### config.mk
export PLATFORM = asap7
export DESIGN_NAME = bus_master_seq
export DESIGN_NICKNAME = d
export VERILOG_FILES = /design/src/rtl/bus_master_seq.sv
export SDC_FILE = /design/constraint.sdc
export NUM_CORES = 1
export LEC_CHECK = 0
export ABC_AREA = 1
export ABC_CLOCK_PERIOD_IN_PS = 500
export BUFFER_PORTS_ARGS = -buffer_cell BUFx4_ASAP7_75t_R
export CAP_MARGIN = 20
export CELL_PAD_IN_SITES_DETAIL_PLACEMENT = 0
export CELL_PAD_IN_SITES_GLOBAL_PLACEMENT = 1
export CORE_MARGIN = 0.75
export CORE_UTILIZATION = 42
export CORNER = WC
export CTS_CLUSTER_DIAMETER = 25
export DETAILED_ROUTE_END_ITERATION = 10
export HOLD_SLACK_MARGIN = 6.0
export PLACE_DENSITY_LB_ADDON = 0.1
export SYNTH_ARGS = -nofsm -noshare
export SYNTH_HDL_FRONTEND = slang
export SYNTH_SLANG_ARGS = --single-unit
### constraint.sdc
# times in ps, capacitances in fF
create_clock -name clk -period 500 [get_ports clk]
set_input_delay 100 -clock clk [delete_from_list [all_inputs] [get_ports clk]]
set_output_delay 100 -clock clk [all_outputs]
set_load 0.5 [all_outputs]
### src/rtl/bus_master_seq.sv
// Single-beat bus initiator for the M0 port: takes one client command, arbitrates for
// the bus, performs one write/read beat or waits on an interrupt, and returns a response.
module bus_master_seq #(
   parameter int RD_LAT  = 1,
   parameter int TIMEOUT = 1024,
   parameter int TW      = 11
) (
   input  logic        clk,
   input  logic        reset_n,
   input  logic        cmd_valid,
   output logic        cmd_ready,
   input  logic [1:0]  cmd_op,
   input  logic [7:0]  cmd_addr,
   input  logic [31:0] cmd_wdata,
   output logic        rsp_valid,
   output logic [31:0] rsp_rdata,
   output logic        rsp_err,
   output logic        busy,
   output logic        M0_req,
   input  logic        M0_grant,
   output logic        M0_wr,
   output logic [7:0]  M0_address,
   output logic [31:0] M0_dout,
   input  logic [31:0] M_din,
   input  logic        F_interrupt,
   input  logic        D_interrupt
);

   localparam logic [2:0] S_IDLE   = 3'd0;
   localparam logic [2:0] S_REQ    = 3'd1;
   localparam logic [2:0] S_XFER   = 3'd2;
   localparam logic [2:0] S_RDWAIT = 3'd3;
   localparam logic [2:0] S_WIRQ   = 3'd4;
   localparam logic [2:0] S_DONE   = 3'd5;

   localparam int LW = (RD_LAT > 1) ? $clog2(RD_LAT) : 1;

   logic [2:0]    state;
   logic [1:0]    op_q;
   logic [7:0]    addr_q;
   logic [31:0]   wdata_q;
   logic [31:0]   rdata_q;
   logic          err_q;
   logic [TW-1:0] timer;
   logic [TW-1:0] timer_inc;
   logic [LW-1:0] lat_cnt;
   logic          timed_out;
   logic          irq_sel;

   // Saturating count of wait cycles; the limit is checked against the incremented value
   // so exactly TIMEOUT cycles are spent waiting before giving up.
   assign timer_inc = (&timer) ? timer : timer + 1'b1;
   assign timed_out = (TIMEOUT != 0) && (timer_inc == TW'(TIMEOUT));
   assign irq_sel   = op_q[0] ? D_interrupt : F_interrupt;

   // NOTE: every register here is state, so all updates are non-blocking and every
   // register (data included) is cleared by the async reset for a known post-reset view.
   always_ff @(posedge clk or negedge reset_n) begin
      if (!reset_n) begin
         state   <= S_IDLE;
         op_q    <= '0;
         addr_q  <= '0;
         wdata_q <= '0;
         rdata_q <= '0;
         err_q   <= 1'b0;
         timer   <= '0;
         lat_cnt <= '0;
      end else begin
         case (state)
            S_IDLE: begin
               if (cmd_valid) begin
                  op_q    <= cmd_op;
                  addr_q  <= cmd_addr;
                  wdata_q <= cmd_wdata;
                  rdata_q <= '0;
                  err_q   <= 1'b0;
                  timer   <= '0;
                  lat_cnt <= '0;
                  state   <= cmd_op[1] ? S_WIRQ : S_REQ;
               end
            end
            S_REQ: begin
               if (M0_grant) begin
                  state <= S_XFER;
               end else if (timed_out) begin
                  err_q <= 1'b1;
                  state <= S_DONE;
               end else begin
                  timer <= timer_inc;
               end
            end
            S_XFER: begin
               lat_cnt <= '0;
               if (!M0_grant) begin
                  err_q <= 1'b1;
                  state <= S_DONE;
               end else begin
                  state <= op_q[0] ? S_RDWAIT : S_DONE;
               end
            end
            S_RDWAIT: begin
               if (!M0_grant) begin
                  err_q <= 1'b1;
                  state <= S_DONE;
               end else if (lat_cnt == LW'(RD_LAT - 1)) begin
                  rdata_q <= M_din;
                  state   <= S_DONE;
               end else begin
                  lat_cnt <= lat_cnt + 1'b1;
               end
            end
            S_WIRQ: begin
               if (irq_sel) begin
                  state <= S_DONE;
               end else if (timed_out) begin
                  err_q <= 1'b1;
                  state <= S_DONE;
               end else begin
                  timer <= timer_inc;
               end
            end
            S_DONE:  state <= S_IDLE;
            default: state <= S_IDLE;
         endcase
      end
   end

   // Outputs decode the state register only, so reset drops the bus request immediately.
   assign cmd_ready  = (state == S_IDLE);
   assign busy       = (state != S_IDLE);
   assign M0_req     = (state == S_REQ) || (state == S_XFER) || (state == S_RDWAIT);
   assign M0_wr      = (state == S_XFER) && !op_q[0];
   assign M0_address = ((state == S_XFER) || (state == S_RDWAIT)) ? addr_q : 8'h00;
   assign M0_dout    = M0_wr ? wdata_q : 32'h0;
   assign rsp_valid  = (state == S_DONE);
   assign rsp_err    = (state == S_DONE) && err_q;
   assign rsp_rdata  = (state == S_DONE) ? rdata_q : 32'h0;

endmodule
### asap7_excerpts/config.mk
# Excerpt of asap7/config.mk
# The design's config.mk overrides what is set with ?=.
export DONT_USE_CELLS          = *x1p*_ASAP7* *xp*_ASAP7*
export DONT_USE_CELLS          += SDF* ICG*
export PLACE_DENSITY ?= 0.60
export MIN_ROUTING_LAYER       ?= M2
export MIN_CLK_ROUTING_LAYER   ?= M4
export MAX_ROUTING_LAYER       ?= M7
### asap7_excerpts/tech.lef
# Excerpt of asap7/lef/asap7_tech_1x_201209.lef
LAYER M2
  TYPE ROUTING ;
  DIRECTION HORIZONTAL ;
  WIDTH 0.018 ;
  PITCH 0.045 0.036 ;
END M2
LAYER M3
  TYPE ROUTING ;
  DIRECTION VERTICAL ;
  PITCH 0.036 ;
  WIDTH 0.018 ;
END M3
LAYER M4
  TYPE ROUTING ;
  DIRECTION HORIZONTAL ;
  PITCH 0.048 ;
  WIDTH 0.024 ;
END M4
LAYER M5
  TYPE ROUTING ;
  DIRECTION VERTICAL ;
  PITCH 0.048 ;
  WIDTH 0.024 ;
END M5
LAYER M6
  TYPE ROUTING ;
  DIRECTION HORIZONTAL ;
  PITCH 0.064 ;
  WIDTH 0.032 ;
END M6
LAYER M7
  TYPE ROUTING ;
  DIRECTION VERTICAL ;
  PITCH 0.064 ;
  WIDTH 0.032 ;
  TYPE ROUTING ;
  DIRECTION VERTICAL ;
END M7
# Excerpt of asap7/lef/asap7sc7p5t_28_R_1x_220121a.lef
SITE asap7sc7p5t
  CLASS CORE ;
  SIZE 0.054 BY 0.270 ;
END asap7sc7p5t
### asap7_excerpts/setRC.tcl
# Excerpt of asap7/setRC.tcl
# Resistance in kohm and capacitance in fF, per um of wire. Final timing uses extracted values instead.
set_layer_rc -layer M2 -resistance 4.62311E-02 -capacitance 1.84542E-01
set_layer_rc -layer M3 -resistance 3.63251E-02 -capacitance 1.53955E-01
set_layer_rc -layer M4 -resistance 2.03083E-02 -capacitance 1.89434E-01
set_layer_rc -layer M5 -resistance 1.93005E-02 -capacitance 1.71593E-01
set_layer_rc -layer M6 -resistance 1.18619E-02 -capacitance 1.76146E-01
set_layer_rc -layer M7 -resistance 1.25311E-02 -capacitance 1.47030E-01
set_wire_rc -signal -resistance 3.23151E-02 -capacitance 1.73323E-01
set_wire_rc -clock -resistance 5.13971E-02 -capacitance 1.44549E-01
### asap7_excerpts/cells.lib
/* Parts of the Liberty data used for synthesis and timing (excerpt, values as in the source). It
   holds, for a selection of cell families, the type with the most total area after synthesis of the
   first run. It also covers part of the worst setup path after synthesis of the first run. Some of
   that path's arcs have their delay table, in full. All files have the units and conditions of the
   first. Everything else is left out. */
/* asap7/lib/NLDM/asap7sc7p5t_AO_RVT_SS_nldm_211120.lib.gz */
library (asap7sc7p5t_AO_RVT_SS_nldm_211120) {
  delay_model : table_lookup;
  capacitive_load_unit (1,ff);
  leakage_power_unit : "1pW";
  time_unit : "1ps";
  voltage_unit : "1V";
  nom_temperature : 100;
  nom_voltage : 0.63;
  operating_conditions (PVT_0P63V_100C) {
    process : 1;
    temperature : 100;
    voltage : 0.63;
  }
  cell (AO21x1_ASAP7_75t_R) {
    area : 0.08748;
    leakage_power () {
      value : 1595.57;
    }
    pin (Y) {
      direction : output;
      function : "(A1 * A2) + (B)";
    }
    pin (A1) {
      direction : input;
      capacitance : 0.514506;
    }
    pin (A2) {
      direction : input;
      capacitance : 0.528252;
    }
    pin (B) {
      direction : input;
      capacitance : 0.529141;
    }
  }
}
/* asap7/lib/NLDM/asap7sc7p5t_SEQ_RVT_SS_nldm_220123.lib */
library (asap7sc7p5t_SEQ_RVT_SS_nldm_220123) {
  lu_table_template (delay_template_7x7) {
    variable_1 : input_net_transition;
    variable_2 : total_output_net_capacitance;
  }
  cell (DFFASRHQNx1_ASAP7_75t_R) {
    area : 0.37908;
    leakage_power () {
      value : 4004.39;
    }
    pin (QN) {
      direction : output;
      function : "IQN";
      timing () {
        related_pin : "CLK";
        timing_sense : non_unate;
        timing_type : rising_edge;
        cell_fall (delay_template_7x7) {
          index_1 ("5, 10, 20, 40, 80, 160, 320");
          index_2 ("0.72, 1.44, 2.88, 5.76, 11.52, 23.04, 46.08");
          values ( \
            "80.3453, 89.6984, 103.894, 124.444, 157.11, 215.258, 327.35", \
            "82.1774, 91.5516, 105.75, 126.286, 158.988, 217.08, 329.112", \
            "85.879, 95.2297, 109.433, 129.978, 162.66, 220.817, 332.963", \
            "92.7843, 102.134, 116.347, 136.878, 169.595, 227.733, 339.94", \
            "103.8, 113.186, 127.4, 147.952, 180.674, 238.76, 350.848", \
            "119.48, 128.851, 143.06, 163.615, 196.357, 254.443, 366.515", \
            "141.763, 151.05, 165.217, 185.76, 218.484, 276.574, 388.898" \
          );
        }
      }
    }
    pin (CLK) {
      direction : input;
      capacitance : 0.433982;
    }
    pin (D) {
      direction : input;
      capacitance : 0.527811;
    }
    pin (RESETN) {
      direction : input;
      capacitance : 0.704025;
    }
    pin (SETN) {
      direction : input;
      capacitance : 1.02641;
    }
    ff (IQN,IQNN) {
      clear : "!SETN";
      clocked_on : "CLK";
      next_state : "!D";
      preset : "!RESETN";
    }
  }
}
/* asap7/lib/NLDM/asap7sc7p5t_SIMPLE_RVT_SS_nldm_211120.lib.gz */
library (asap7sc7p5t_SIMPLE_RVT_SS_nldm_211120) {
  lu_table_template (delay_template_7x7_x1) {
    variable_1 : input_net_transition;
    variable_2 : total_output_net_capacitance;
  }
  cell (AND3x1_ASAP7_75t_R) {
    area : 0.08748;
    leakage_power () {
      value : 1507.8;
    }
    pin (Y) {
      direction : output;
      function : "(A * B * C)";
    }
    pin (A) {
      direction : input;
      capacitance : 0.548668;
    }
    pin (B) {
      direction : input;
      capacitance : 0.511133;
    }
    pin (C) {
      direction : input;
      capacitance : 0.510343;
    }
  }
  cell (NAND2x2_ASAP7_75t_R) {
    area : 0.1458;
    pin (Y) {
      direction : output;
      function : "(!A) + (!B)";
      timing () {
        related_pin : "A";
        timing_sense : negative_unate;
        timing_type : combinational;
        cell_rise (delay_template_7x7_x1) {
          index_1 ("5, 10, 20, 40, 80, 160, 320");
          index_2 ("1.44, 2.88, 5.76, 11.52, 23.04, 46.08, 92.16");
          values ( \
            "14.9788, 19.7408, 29.1277, 47.7103, 84.7072, 158.603, 306.278", \
            "16.5753, 21.4107, 30.8339, 49.3791, 86.3602, 160.253, 307.951", \
            "20.1572, 24.9434, 34.3372, 53.0471, 89.985, 163.855, 311.448", \
            "26.9107, 32.4294, 42.0363, 60.6491, 97.5008, 171.612, 319.225", \
            "36.1558, 43.7543, 56.1302, 75.4847, 112.696, 186.399, 333.479", \
            "49.1824, 59.5327, 76.3554, 102.763, 143.117, 216.346, 364.073", \
            "67.3829, 81.1114, 104.489, 140.432, 195.75, 278.498, 424.51" \
          );
        }
      }
    }
    pin (A) {
      direction : input;
      capacitance : 1.79122;
    }
    pin (B) {
      direction : input;
      capacitance : 1.91095;
    }
  }
  cell (NOR2x2_ASAP7_75t_R) {
    area : 0.1458;
    pin (Y) {
      direction : output;
      function : "(!A * !B)";
      timing () {
        related_pin : "B";
        timing_sense : negative_unate;
        timing_type : combinational;
        cell_fall (delay_template_7x7_x1) {
          index_1 ("5, 10, 20, 40, 80, 160, 320");
          index_2 ("1.44, 2.88, 5.76, 11.52, 23.04, 46.08, 92.16");
          values ( \
            "10.3059, 13.9895, 21.1008, 35.1225, 63.0514, 118.84, 230.519", \
            "12.0117, 15.7406, 22.9417, 36.9486, 64.8714, 120.69, 232.24", \
            "15.6109, 19.4243, 26.5561, 40.7421, 68.6444, 124.404, 235.833", \
            "20.764, 25.9905, 34.0992, 48.1849, 76.2921, 132.044, 243.336", \
            "28.0662, 35.3628, 46.5631, 63.4651, 91.5749, 147.092, 258.34", \
            "38.5984, 48.7032, 64.3616, 87.7314, 122.444, 178.716, 288.761", \
            "54.1154, 67.5355, 89.3344, 121.215, 169.709, 239.811, 352.845" \
          );
        }
      }
    }
    pin (A) {
      direction : input;
      capacitance : 1.81013;
    }
    pin (B) {
      direction : input;
      capacitance : 1.92722;
    }
  }
}
After elaboration in Yosys (flattened, before gate mapping)
Index checks and enable logic that the tools add are counted.

Add/subtract/negate cells: 2. Equality and inequality tests: 13. Muxes and demuxes: 33. Reductions and logical operators: 20.

Operators with widths (number): 32-bit two-way mux (5); 32-bit one-hot mux with 2 select lines (1); 11-bit two-way mux (5); 11-bit one-hot mux with 3 select lines (1); 3-bit two-way mux (9); 3-bit one-hot mux with 5 select lines (1); 2-bit != test (second input constant) (6); 11-bit by 1-bit adder with 11-bit output (second input constant) (1); 11-bit equality test (second input constant) (1); 11-bit AND reduction (1); 3-bit nonzero test (3); 1-bit two-way mux (8); 8-bit two-way mux (1); 4-bit AND reduction (2); 3-bit by 2-bit equality test with 1-bit output (second input constant) (2); 3-bit equality test (second input constant) (2); 5-bit AND reduction (1); 1-bit one-hot mux with 4 select lines (1); 2-bit AND reduction (2); 4-bit nonzero test (1); 3-bit by 1-bit equality test with 1-bit output (second input constant) (1); 3-bit zero test (1); 1-bit logical OR (3); 3-bit != test (second input constant) (1); other kinds (7) (8).

Flip-flop bits (word level): 89. Word-level logic and storage cells: 76.

Longest topological paths before layout
Gate-level depths: netlist of the first run.

Word-level depth: 6. Mapped depth: 8. Gate-level depth less buffers: 8.

Least setup slack after synthesis of the first run
Ideal clock, no wire load.

Path type: reg2reg. From: reg state[0]. To: reg timer[7]. Data arrival time: 408.5 ps. Setup slack: 55.6 ps. Cell stages (with the launch flop): 9. Clock period less this slack: 444.4 ps. Cell sequence: DFFASRHQNx1 > NAND2x2 > NOR2x2 > NOR2x2 > INVx4 > NAND3x2 > BUFx12f > NAND3x1 > NAND2x2.

Word-level cells in the longest chain between the ends: 3. Elaborated cells on any way between the ends: 9.

RTL lines: start: declaration (RTL line 38) `logic [2:0] state;`; start signal: assignment (RTL line 79) `state <= cmd_op[1] ? S_WIRQ : S_REQ;`; start signal: assignment (RTL line 98) `state <= op_q[0] ? S_RDWAIT : S_DONE;`; 3-bit equality test, or another cell as far along (RTL line 69) `case (state)`; 2-bit != test (no line) / 3-bit nonzero test (equally long branches); 4-bit AND reduction (no line); end signal: assignment (RTL line 89) `timer <= timer_inc;`; end signal: assignment (RTL line 119) `timer <= timer_inc;`; end: declaration (RTL line 44) `logic [TW-1:0] timer;`.

Parallel ways exist; a longest one is shown, timed or not. A chain may end at the register's enable or synchronous reset.

Worst setup path after layout of the first run
From: reg state[1]. To: out M0_dout[29].

Word-level cells in the longest chain between the ends: 3.

RTL lines: 3-bit by 2-bit equality test with 1-bit output (RTL line 132) `assign M0_wr = (state == S_XFER) && !op_q[0];`; 1-bit logical AND (RTL line 132); 32-bit two-way mux (RTL line 134) `assign M0_dout = M0_wr ? wdata_q : 32'h0;`; end: declaration (RTL line 23) `output logic [31:0] M0_dout,`.

No other way between the ends.

Cells and area after synthesis of the first run, for the excerpt's cell types
Cells by type: DFFASRHQNx1 (number 88, total area 33.359 sq um); AND3x1 (number 116, total area 10.148 sq um); AO21x1 (number 50, total area 4.374 sq um); NAND2x2 (number 6, total area 0.875 sq um); NOR2x2 (number 4, total area 0.583 sq um); types not in the excerpt (29) (number 289, total area 24.451 sq um); all cells (number 553, total area 73.789 sq um).

Cell delays on the worst setup path before layout of the first run
Ideal clock, no wire load.

Path type: reg2reg. Clock arrival at the launching flip-flop: 0.0 ps.

Arc by arc: DFFASRHQNx1 (arc CLK to QN, edge in and out rise to fall, input transition 0.0 ps, load 5.28 fF, arc delay 119.1 ps, arrival at the output 119.1 ps); NAND2x2 (arc A to Y, edge in and out fall to rise, input transition 82.5 ps, load 5.22 fF, arc delay 54.4 ps, arrival at the output 173.6 ps); NOR2x2 (arc B to Y, edge in and out rise to fall, input transition 62.6 ps, load 4.26 fF, arc delay 36.0 ps, arrival at the output 209.6 ps); NOR2x2 (arc A to Y, edge in and out fall to rise, input transition 44.5 ps, load 9.57 fF, arc delay 50.6 ps, arrival at the output 260.2 ps); INVx4 (arc A to Y, edge in and out rise to fall, input transition 76.3 ps, load 5.12 fF, arc delay 28.8 ps, arrival at the output 289.0 ps); NAND3x2 (arc C to Y, edge in and out fall to rise, input transition 30.6 ps, load 3.78 fF, arc delay 37.9 ps, arrival at the output 326.9 ps); BUFx12f (arc A to Y, edge in and out rise to rise, input transition 53.1 ps, load 11.31 fF, arc delay 39.8 ps, arrival at the output 366.6 ps); NAND3x1 (arc B to Y, edge in and out rise to fall, input transition 22.0 ps, load 1.73 fF, arc delay 21.0 ps, arrival at the output 387.6 ps); NAND2x2 (arc A to Y, edge in and out fall to rise, input transition 31.8 ps, load 0.53 fF, arc delay 20.8 ps, arrival at the output 408.5 ps).

Data arrival time: 408.5 ps. Data required time: 464.1 ps. Setup slack: 55.6 ps.

==> results of run 1 <==
-- area by class of cell --
cell class	count	area share, %
inverters	101	4.55
flip-flops and latches	88	32.9
clock buffers	12	1.38
well taps	96	2.76
tie cells	88	3.79
repair buffers	195	21.2
clock inverters	2	0.158
multi-input cells	327	33.3
-- timing repair --
item	4_1_cts	5_1_grt
endpoints found under the setup margin	77	78
gates resized for setup	103	17
gates cloned	6	0
pin swaps	1	1
setup buffers	12	1
-- cell usage after synthesis (all sizes together), types with 4 or more instances --
library cell / instances / area, sq um
XOR2: 4 / 0.642
BUF: 36 / 2.99
NOR2: 19 / 1.90
AND2: 36 / 3.21
NAND3: 15 / 2.67
OAI21: 12 / 1.40
NOR3: 4 / 0.642
DFFASRHQN: 88 / 33.4
INV: 101 / 4.53
NAND2: 21 / 2.19
AOI21: 14 / 1.63
AND3: 117 / 10.4
AO21: 77 / 7.13
-- registers in the layout, summed over array words and instances, names as in the netlist --
register and flops:
op_q 1, rdata_q 32, wdata_q 32, addr_q 8, timer 11, err_q 1, state 3
-- layer usage --
layer  routed length (microns)  GRT usage (%)  vias up  share of wire (%)
M3                         856           20.1      373                 48
M4                         185           4.15      100                 10
M6                           0              0        0                  0
M7                           0              0        -                  0
M2                         645           22.5     3134                 36
M1                           -              -     2200                  -
M5                          88           3.96        0                5.0
-- critical path, delay by kind of cell, from the launching register on --
| family | cells | cell delay, ps |
|---|---|---|
| and+or+nand+nor | 3 | 108 |
| DFF | 1 | 101 |
| buffers and inverters | 3 | 108 |
-- stage by stage --
step | hold WS, ps | setup WS (ps) | utilization, % | instances | total power [mW]
2_1_floorplan | 71.8 | 55.6 | - | 640 | 0.487
3_3_place_gp | 85.2 | 41.2 | 55.4 | 876 | 0.546
3_5_place_dp | 87.6 | 32.9 | 55.4 | 876 | 0.549
4_1_cts | 26.1 | -19.1 | 58.9 | 908 | 0.691
5_1_grt | 17.6 | -31.7 | 59.2 | 909 | 0.722
6_report | 21.4 | -13.4 | 59.2 | 909 | 0.694
-- power groups by stage --
stage / logic, mW / registers [mW] / clock network, mW
3_3_place_gp: 0.320 / 0.226 / 0
4_1_cts: 0.374 / 0.220 / 0.0959
2_1_floorplan: 0.261 / 0.226 / 0
5_1_grt: 0.398 / 0.223 / 0.101
3_5_place_dp: 0.323 / 0.226 / 0
6_report: 0.379 / 0.220 / 0.0945
-- layout by cell type (no fill, tap or decap), types with 5 or more instances in the layout --
| cell | n |
|---|---|
| NOR2x1 | 13 |
| NAND2x1 | 15 |
| AO21x2 | 27 |
| INVx1 | 93 |
| BUFx6f | 19 |
| NAND2x2 | 6 |
| INVx2 | 5 |
| DFFASRHQNx1 | 88 |
| AND2x4 | 13 |
| AOI21x1 | 14 |
| TIEHIx1 | 88 |
| NOR2x2 | 6 |
| BUFx2 | 14 |
| BUFx12f | 5 |
| BUFx4 | 122 |
| AND2x2 | 23 |
| OAI21x1 | 12 |
| NAND3x1 | 13 |
| AND3x1 | 115 |
| AO21x1 | 50 |
| BUFx4f | 35 |
| BUFx3 | 9 |
-- final timing paths --
check	to	depth (start not counted)
max	M0_dout[29]	6
max reg2reg	rdata_q[12]	9
max in group asynchronous	wdata_q[12]	2
min reg2reg	err_q	1
min in group clk	op_q[0]	2
min	wdata_q[23]	1
-- kinds of logic after synthesis --
group / Yosys count / synth area share, %
xor gates and xnor gates: 4 / 0.869
DFF: 88 / 45.2
and+or+nand+nor: 212 / 28.4
buffers and inverters: 137 / 10.2
AOI/OAI and AO/OA: 111 / 15.3
other: 1 / 0.0593
==> metrics.md, run 1 <==
| Metric | Value |
|---|---|
| Syn Std Cell Area | 73.8 sq um |
| Sw Ratio | 41.1% |
| Clock Skews | between 6 and 7 ps |
| Worst-path clk slew | 39 ps |
| CTS root buf | BUFx4 |
| Wirelength, routed | 1780 microns |
| TritonCTS clock tree | done |
| Dpl cell area | 95.0 sq um |
| Multi-input logic area | roughly 34 sq um |
| CP max-delay cell | DFFASRHQNx1 |
| IO Pins | 158 |
| ANT cells | 0 |
| Hpwl dp | around 1200 microns |
| Final period utilization | 103% |
| Final-report max-slew violation count | 0 |
| Final setup fails | 40 |
| CP arrival | 413 ps |
| Final ANT Viol Nets | 0 |
| H-tree Lvls | 3 |
| TritonCTS Buffers | 9 |
| Final setup TNS | -246 ps |
| Largest net degree at the start of global routing | 46 |
| Combinational Power Share | 54.6% |
| Predominant post-synthesis flop cell | DFFASRHQNx1 |
| Critical R2R Launch | state[2] |
| WL/cell | 1.95 microns |
| Worst R2R Setup Slack | ~13 ps |
| CP peak stage delay | 101 ps |
| Unrepaired setup endpoints after global routing | yes |
| P_int | 0.407 mW |
| Max-cap violation count | 0 |
| TritonRoute pass-1 iters | 3 |
| PD cells | 6830 nW/um^2 |
| #FFs+latches synth | slightly below 90 |
| Sequential Area | 33.4 sq um |
| Core Rows | 48 |
| Fraction of registers with async set or reset after synthesis | 100% |
| Layout cell share with drive strength beyond 1 | 37.4% |
| Max Freq | 1.95 GHz |
| Crit path max fanout | 9 |
| Vias per cell | between 6 and 7 |
| GR Overflow Total | 0 |
| Outcome | finished with violations |
| Core ar. | 171 sq um |
| Worst-Margin Slew | 212 ps |
| Clock sinks | 88 |
| First-pass GRT wire length | 2830 microns |
| Gpl congestion | 0.567 |
| Fin. Hold Viols | 0 |
| Via count | 5807 |
| CP Launch Point | state[1] |
| Die W | 14.8 microns |
| All-Layer GR Usage | 10.3% |
| Distinct cell type count after synthesis | 34 |
| DRC Markers | 0 |
| DRT iter0 DRCs | approximately 140 |
| Die ar. | 218 sq um |
| # hold bufs at CTS | 0 |
| Final worst setup slack | -13.4 ps |
| Yosys Warn Count | 1 |
| Register area share after synthesis | a little under half |
| Leakage power | 1380 nW |
| Minimum clock period | 513 ps |
| Post-route cell area | 102 sq um |
| Vias in the first global route | 5809 |
| Startpoint Class | register |
| P&R area growth vs syn | 37.6% |
| VDD IR max | 2080 uV |
| Worst EP required | ~400 ps |
| Initial core utilization | 43.0% |
| Die Y | approximately 15 microns |
| CP Class | register to output pin |
| Worst-path cell chain | BUFx3 > NOR2x2 > AND3x4 > BUFx6f > AND2x2 > BUFx4 |
| Post-layout nets | 890 |
| Slew Limit Headroom | 33.8% |
| Avg Inst Size Synth | 0.133 sq um |
| Type of the most critical hold path | primary input to async pin |
| Port bufs | 157 |
| Post-Synthesis Cells | 553 |
| Worst skew pair latency | 94 ps |
| Failing checks | negative setup slack |
| Psw | 0.285 mW |
| Clock Power Share | 13.6% |
| Critical Path Sink Type | output pin |
| Fillers | 962 |
| Flop pwr share | 31.8% |
| CTS Buffer Depth | 2 |
Power figures use the tool's default switching activity.
==> run 2, diff against run 1 <==
--- a/config.mk
+++ b/config.mk
@@ -11,6 +11,7 @@
 export CAP_MARGIN = 20
 export CELL_PAD_IN_SITES_DETAIL_PLACEMENT = 0
 export CELL_PAD_IN_SITES_GLOBAL_PLACEMENT = 1
+export CORE_ASPECT_RATIO = 1.2
 export CORE_MARGIN = 0.75
 export CORE_UTILIZATION = 42
 export CORNER = WC
==> run 2 against run 1 <==
Net effect:
- the run still ends with negative setup slack unresolved
- clock power decreased by 1%
- critical path depth unchanged
- routed wire length down 1.7%
- worst setup slack gained 4.2 ps
- sequential power barely moved
- die area is essentially flat
- largest cell class unchanged
- largest power group unchanged
==> metrics.md, run 2 (same netlist as run 1, synthesis figures left out) <==
| Metric | Value |
|---|---|
| Outcome | finished with violations |
| Failing checks | negative setup slack |
| Unrepaired setup endpoints after global routing | yes |
| Crit path max fanout | 8 |
| M2 WL | 620 microns |
| Final period utilization | 102% |
| TritonRoute pass-1 iters | 4 |
| CP Class | register to output pin |
| GR Overflow Total | 0 |
| Multi-input logic area | 33.9 sq um |
| Type of the most critical hold path | primary input to async pin |
| First-pass GRT wire length | between 2000 and 3000 microns |
| Hpwl dp | 1220 microns |
| P&R area growth vs syn | 39.0% |
| Final worst setup slack | -9.20 ps |
| Slew Limit Headroom | 33.1% |
| Vias per cell | 6.24 |
| Worst-Margin Slew | 214 ps |
| CTS Buffer Depth | 2 |
| Worst EP required | 400 ps |
| Core ar. | 172 sq um |
| M3 wire len | 871 microns |
| IO Pins | 158 |
| Commonest non-fill, non-tap cell in the layout | BUFx4 |
| WL/cell | 1.87 microns |
| TritonCTS Buffers | 9 |
| Final setup TNS | -226 ps |
| Core Rows | 53 |
| Flop pwr share | 31.3% |
| Critical Path Sink Type | output pin |
| Worst skew pair latency | between 90 and 100 ps |
| Gpl congestion | 0.597 |
| Fillers | 955 |
| Dpl cell area | roughly 95 sq um |
| Sw Ratio | 40.9% |
| M4 wire length | 157 microns |
| Port bufs | ~160 |
| Final setup fails | 44 |
| PD cells | 6860 nW/um^2 |
| Final Util | around three fifths |
| Layout cell share with drive strength beyond 1 | 38.3% |
| Post-route cell area | 103 sq um |
| Post-layout nets | 901 |
| Initial core utilization | 42.8% |
| Leakage power | roughly 1400 nW |
| Worst-path clk slew | 39 ps |
| # hold bufs at CTS | 0 |
| H-tree Lvls | 3 |
| Sequential Area | 33.4 sq um |
| Clock Skews | about 6.3 ps |
| Startpoint Class | register |
| CP arrival | 409 ps |
| Vias in the first global route | 5726 |
| Largest net degree at the start of global routing | 48 |
| Wirelength, routed | 1750 microns |
| Psw | about 0.29 mW |
| DRT iter0 DRCs | 102 |
| All-Layer GR Usage | approximately 10% |
| CTS root buf | BUFx4 |
| Die Y | roughly 16 microns |
| Max-cap violation count | 0 |
| Die ar. | 218 sq um |
| Clock Power Share | 13.3% |
| P_int | 0.415 mW |
| TritonCTS clock tree | done |
| Combinational Power Share | 55.4% |
| VDD IR max | 2330 uV |
| Most frequent cells in the layout | BUFx4, AND3x1, INVx1 |
| Die W | approximately 14 microns |
| Fin. Hold Viols | 0 |
| Minimum clock period | 509 ps |
| Max Freq | 1.96 GHz |
| Final-report max-slew violation count | 0 |
| ANT cells | 0 |
| Final ANT Viol Nets | 0 |
| Largest regs | rdata_q (32), wdata_q (32), timer (11) |
| Via count | ~5800 |
| Clock sinks | 88 |
| DRC Markers | 0 |
run 2: changes by cell type in the layout (fill, tap and decap cells not counted), moves of 2 or more:
| cell | change |
|---|---|
| AND2x2 | -2 |
| AND2x4 | +2 |
| BUFx10 | -2 |
| BUFx12f | -2 |
| BUFx2 | +13 |
| BUFx3 | -3 |
| BUFx4f | +7 |
| BUFx6f | -2 |
| BUFx8 | +2 |
| INVx2 | -2 |
| INVx5 | +2 |
run 2: worst paths after layout:
| kind | from | endpoint | slack [ps] | cells past startpoint |
|---|---|---|---|---|
| max reg2reg | state[0] | rdata_q[1] | 17 | 9 |
| min in group clk | cmd_op[0] | op_q[0] | 43 | 2 |
| max in group asynchronous | reset_n | rdata_q[7] | 310 | 2 |
| min reg2reg | err_q | err_q | 84 | 1 |
| max | state[2] | M0_dout[28] | -9 | 6 |
| min | reset_n | timer[5] | 29 | 1 |
run 2: layer usage:
metal	share of wire, %	global-route usage, %
M7	0	0
M6	0	0
M5	5.4	4.43
M4	9.0	3.61
M3	50	20.3
M2	36	20.6
run 2: what timing repair did:
item,4_1_cts,5_1_grt
setup buffers,18,8
pin swaps,3,5
setup endpoints to repair,78,88
cloned,6,1
resized for setup,81,39
run 2: area by class of cell:
type                    count  area share [%]
multi-input cells         327            33.1
tie cells                  88            3.75
clock buffers              13            1.38
flip-flops and latches     88            32.5
well taps                 106            3.01
repair buffers            206            21.5
inverters                 101            4.56
clock inverters             2           0.171
run 2: critical path: stages, from the launching register on:
cell,delay (ps)
DFFASRHQNx1,105
INVx2,25
NOR2x1,25
AND3x4,55
BUFx6f,36
AND2x2,30
BUFx4,38
run 2: stage by stage:
| stage | total power, mW | instances | hold slack (ps) | setup WS [ps] |
|---|---|---|---|---|
| after floorplan | 0.487 | 640 | 71.8 | 55.6 |
| after global placement | 0.546 | 885 | 85.9 | -0.452 |
| after detailed placement | 0.550 | 885 | 85.3 | -9.33 |
| after CTS | 0.691 | 924 | 31.5 | -11.4 |
| after global routing | 0.733 | 931 | 26.4 | -27.0 |
| final | 0.704 | 931 | 29.2 | -9.20 |
run 2: power groups by stage:
stage | clock network [mW] | logic, mW | registers, mW
3_5_place_dp | 0 | 0.323 | 0.227
4_1_cts | 0.0950 | 0.375 | 0.221
3_3_place_gp | 0 | 0.319 | 0.227
6_report | 0.0935 | 0.390 | 0.220
5_1_grt | 0.0996 | 0.411 | 0.223
2_1_floorplan | 0 | 0.261 | 0.226
==> run 3, diff against run 2 <==
--- a/config.mk
+++ b/config.mk
@@ -5,7 +5,6 @@
 export SDC_FILE = /design/constraint.sdc
 export NUM_CORES = 1
 export LEC_CHECK = 0
-export ABC_AREA = 1
 export ABC_CLOCK_PERIOD_IN_PS = 500
 export BUFFER_PORTS_ARGS = -buffer_cell BUFx4_ASAP7_75t_R
 export CAP_MARGIN = 20
@@ -13,9 +12,10 @@
 export CELL_PAD_IN_SITES_GLOBAL_PLACEMENT = 1
 export CORE_ASPECT_RATIO = 1.2
 export CORE_MARGIN = 0.75
-export CORE_UTILIZATION = 42
+export CORE_UTILIZATION = 39
 export CORNER = WC
 export CTS_CLUSTER_DIAMETER = 25
+export CTS_CLUSTER_SIZE = 8
 export DETAILED_ROUTE_END_ITERATION = 10
 export HOLD_SLACK_MARGIN = 6.0
 export PLACE_DENSITY_LB_ADDON = 0.1
==> run 3 against run 2 <==
Net effect:
- the flow still finishes with violations (negative setup slack)
- final area down 8.7%
- via count down 12%
- combinational power down 24%
- utilization down 3.1 points
- non-clock buffer count down 16
- synthesized cell count down 15%
- largest cell class is now registers
==> metrics.md, run 3 <==
| Metric | Value |
|---|---|
| Sw Ratio | between 40% and 50% |
| Distinct cell type count after synthesis | 32 |
| Unrepaired setup endpoints after global routing | yes |
| IO Pins | 158 |
| Fraction of registers with async set or reset after synthesis | 100% |
| Hpwl dp | about 1100 microns |
| Hold WS | 22.5 ps |
| Die ar. | 210 sq um |
| Post-Synthesis Cells | 468 |
| Yosys Warn Count | 1 |
| Final period utilization | 106% |
| Max Freq | 1.89 GHz |
| CTS Buffer Depth | 2 |
| Outcome | finished with violations |
| Register area share after synthesis | 50.6% |
| Avg Inst Size Synth | 0.141 sq um |
| Flop pwr share | 38.2% |
| Crit path max fanout | 7 |
| Top cell type's share of synthesized area | 50.6% |
| Die Y | 15.7 microns |
| Post-route cell area | approximately 94 sq um |
| Most common cell in the netlist | NOR2x1 |
| Commonest non-fill, non-tap cell in the layout | BUFx4 |
| Syn Std Cell Area | 65.9 sq um |
| Post-layout nets | 804 |
| First-pass GRT wire length | 2440 microns |
| Largest regs | rdata_q (32), wdata_q (32), timer (11) |
| Family with the most delay on the worst path | simple AND/OR/NAND/NOR gates |
| CP Class | register to output pin |
| CP max-delay cell | DFFASRHQNx1 |
| Vias per cell | 6.12 |
| Worst path buffer plus inverter count | 3 |
| Final setup fails | about 70 |
| Final ANT Viol Nets | 0 |
| Fin. Hold Viols | 0 |
| P_int | 0.384 mW |
| PD cells | roughly 6900 nW/um^2 |
| TritonCTS clock tree | done |
| Area leader, netlist | DFFASRHQNx1 |
| Worst-Margin Slew | 173 ps |
| Max-cap violation count | 0 |
| Clock Power Share | 15.7% |
| CP peak stage delay | roughly 100 ps |
| Die W | 13.4 microns |
| #FFs+latches synth | slightly below 90 |
| # hold bufs at CTS | 0 |
| Dominant cells by area after synthesis | DFFASRHQNx1, NOR2x1, AO21x1 |
| Port bufs | 157 |
| DRT iter0 DRCs | 165 |
| Post-synth top cells | NOR2x1, DFFASRHQNx1, AO21x1, INVx1, AND3x1 |
| Wirelength, routed | between 1500 and 2000 microns |
| Final setup TNS | -1615 ps |
| VDD IR max | 2110 uV |
| Layout cell share with drive strength beyond 1 | 34.4% |
| TritonRoute pass-1 iters | 3 |
| Clock sinks | 88 |
| Critical Path Sink Type | output pin |
| Final worst setup slack | -29.9 ps |
| Predominant post-synthesis flop cell | DFFASRHQNx1 |
| WL/cell | about 1.9 microns |
| Worst-path cell chain | BUFx3 > NAND2x1 > OR3x2 > BUFx6f > NOR2x1 > BUFx4f |
| DRC Markers | 0 |
| All-Layer GR Usage | a little under a tenth |
| Psw | ~0.26 mW |
| ANT cells | 0 |
| Slew Limit Headroom | 45.9% |
| GR Overflow Total | 0 |
| Combinational Power Share | around 46% |
| Initial core utilization | 39.7% |
| CP arrival | 430 ps |
| Worst skew pair latency | about 96 ps |
| Gpl congestion | 0.541 |
| Clock Skews | approximately 6.9 ps |
| TritonCTS Buffers | 9 |
| Failing checks | negative setup slack |
| Core ar. | 166 sq um |
| Dpl cell area | approximately 90 sq um |
| P&R area growth vs syn | 42.1% |
| Worst EP required | 400 ps |
| Core Rows | 52 |
| Vias in the first global route | 4943 |
| Type of the most critical hold path | primary input to async pin |
| Via count | 5101 |
| H-tree Lvls | 3 |
| CTS root buf | BUFx4 |
| Largest net degree at the start of global routing | 45 |
| Design Power | around 0.64 mW |
| Leakage power | 1210 nW |
| Startpoint Class | register |
| Minimum clock period | 530 ps |
| Most frequent cells in the layout | BUFx4, NOR2x1, DFFASRHQNx1, TIEHIx1, AO21x1 |
| Worst-path clk slew | 43 ps |
| Final-report max-slew violation count | 0 |
## run 3: power groups by stage
stage / Combinational [mW] / Clock, mW / Sequential, mW
global route: 0.312 / 0.108 / 0.250
CTS: 0.290 / 0.103 / 0.243
detailed placement: 0.274 / 0 / 0.247
finish: 0.297 / 0.101 / 0.246
floorplan: 0.224 / 0 / 0.240
global placement: 0.272 / 0 / 0.246
## run 3: logic make-up (layout without fill, tap and decap cells)
kind of cell / after synthesis / in the layout / share of synthesized area [%]
other cells: 1 / 88 / 0.0664
flops: 88 / 88 / 50.6
simple gates: 193 / 193 / 26.2
compound gates: 107 / 107 / 15.6
xor+xnor: 1 / 1 / 0.243
buf+inv: 78 / 252 / 7.19
## run 3: area by class of cell
| type | count | area, sq um |
|---|---|---|
| clock inverter | 5 | 0.467 |
| fill | 917 | 72.4 |
| sequential | 88 | 33.4 |
| timing repair buffer | 190 | 20.6 |
| multi-input combinational | 301 | 29.0 |
| tie | 88 | 3.85 |
| clock buffer | 11 | 1.30 |
| tap | 104 | 3.03 |
| inverter | 46 | 2.10 |
## run 3: metrics by stage
step | cells | util, % | worst slack [ps]
2_1_floorplan | 555 | - | 10.5
3_3_place_gp | 807 | 53.1 | 40.7
3_5_place_dp | 807 | 53.1 | 39.3
4_1_cts | 832 | 55.6 | -29.3
5_1_grt | 833 | 56.4 | -48.4
6_report | 833 | 56.4 | -29.9
## run 3: routing by layer
metal | global-route usage [%] | wire (microns) | share of wire [%] | up-vias
M1 | - | - | - | 1944
M2 | 20.0 | 574 | 37 | 2739
M3 | 18.2 | 742 | 48 | 307
M4 | 2.42 | 121 | 7.8 | 109
M5 | 4.67 | 105 | 6.8 | 2
M6 | 0 | 0 | 0 | 0
M7 | 0 | 0 | 0 | -
## run 3: repair_timing
| action | CTS | global route |
|---|---|---|
| pin swaps | 2 | 1 |
| cloned | 3 | 0 |
| setup buffers | 6 | 1 |
| gates resized for setup | 67 | 29 |
| setup endpoints to repair | 75 | 99 |
## run 3: final timing paths
path	slack, ps	to	start	cells past startpoint
worst max register to register	11	rdata_q[8]	state[2]	10
max in group asynchronous	325	rdata_q[4]	reset_n	2
min in group clk	38	wdata_q[26]	cmd_wdata[26]	2
worst max-delay path	-30	M0_dout[13]	state[2]	6
worst min-delay path	22	rdata_q[18]	reset_n	1
worst min register to register	86	timer[2]	timer[2]	1
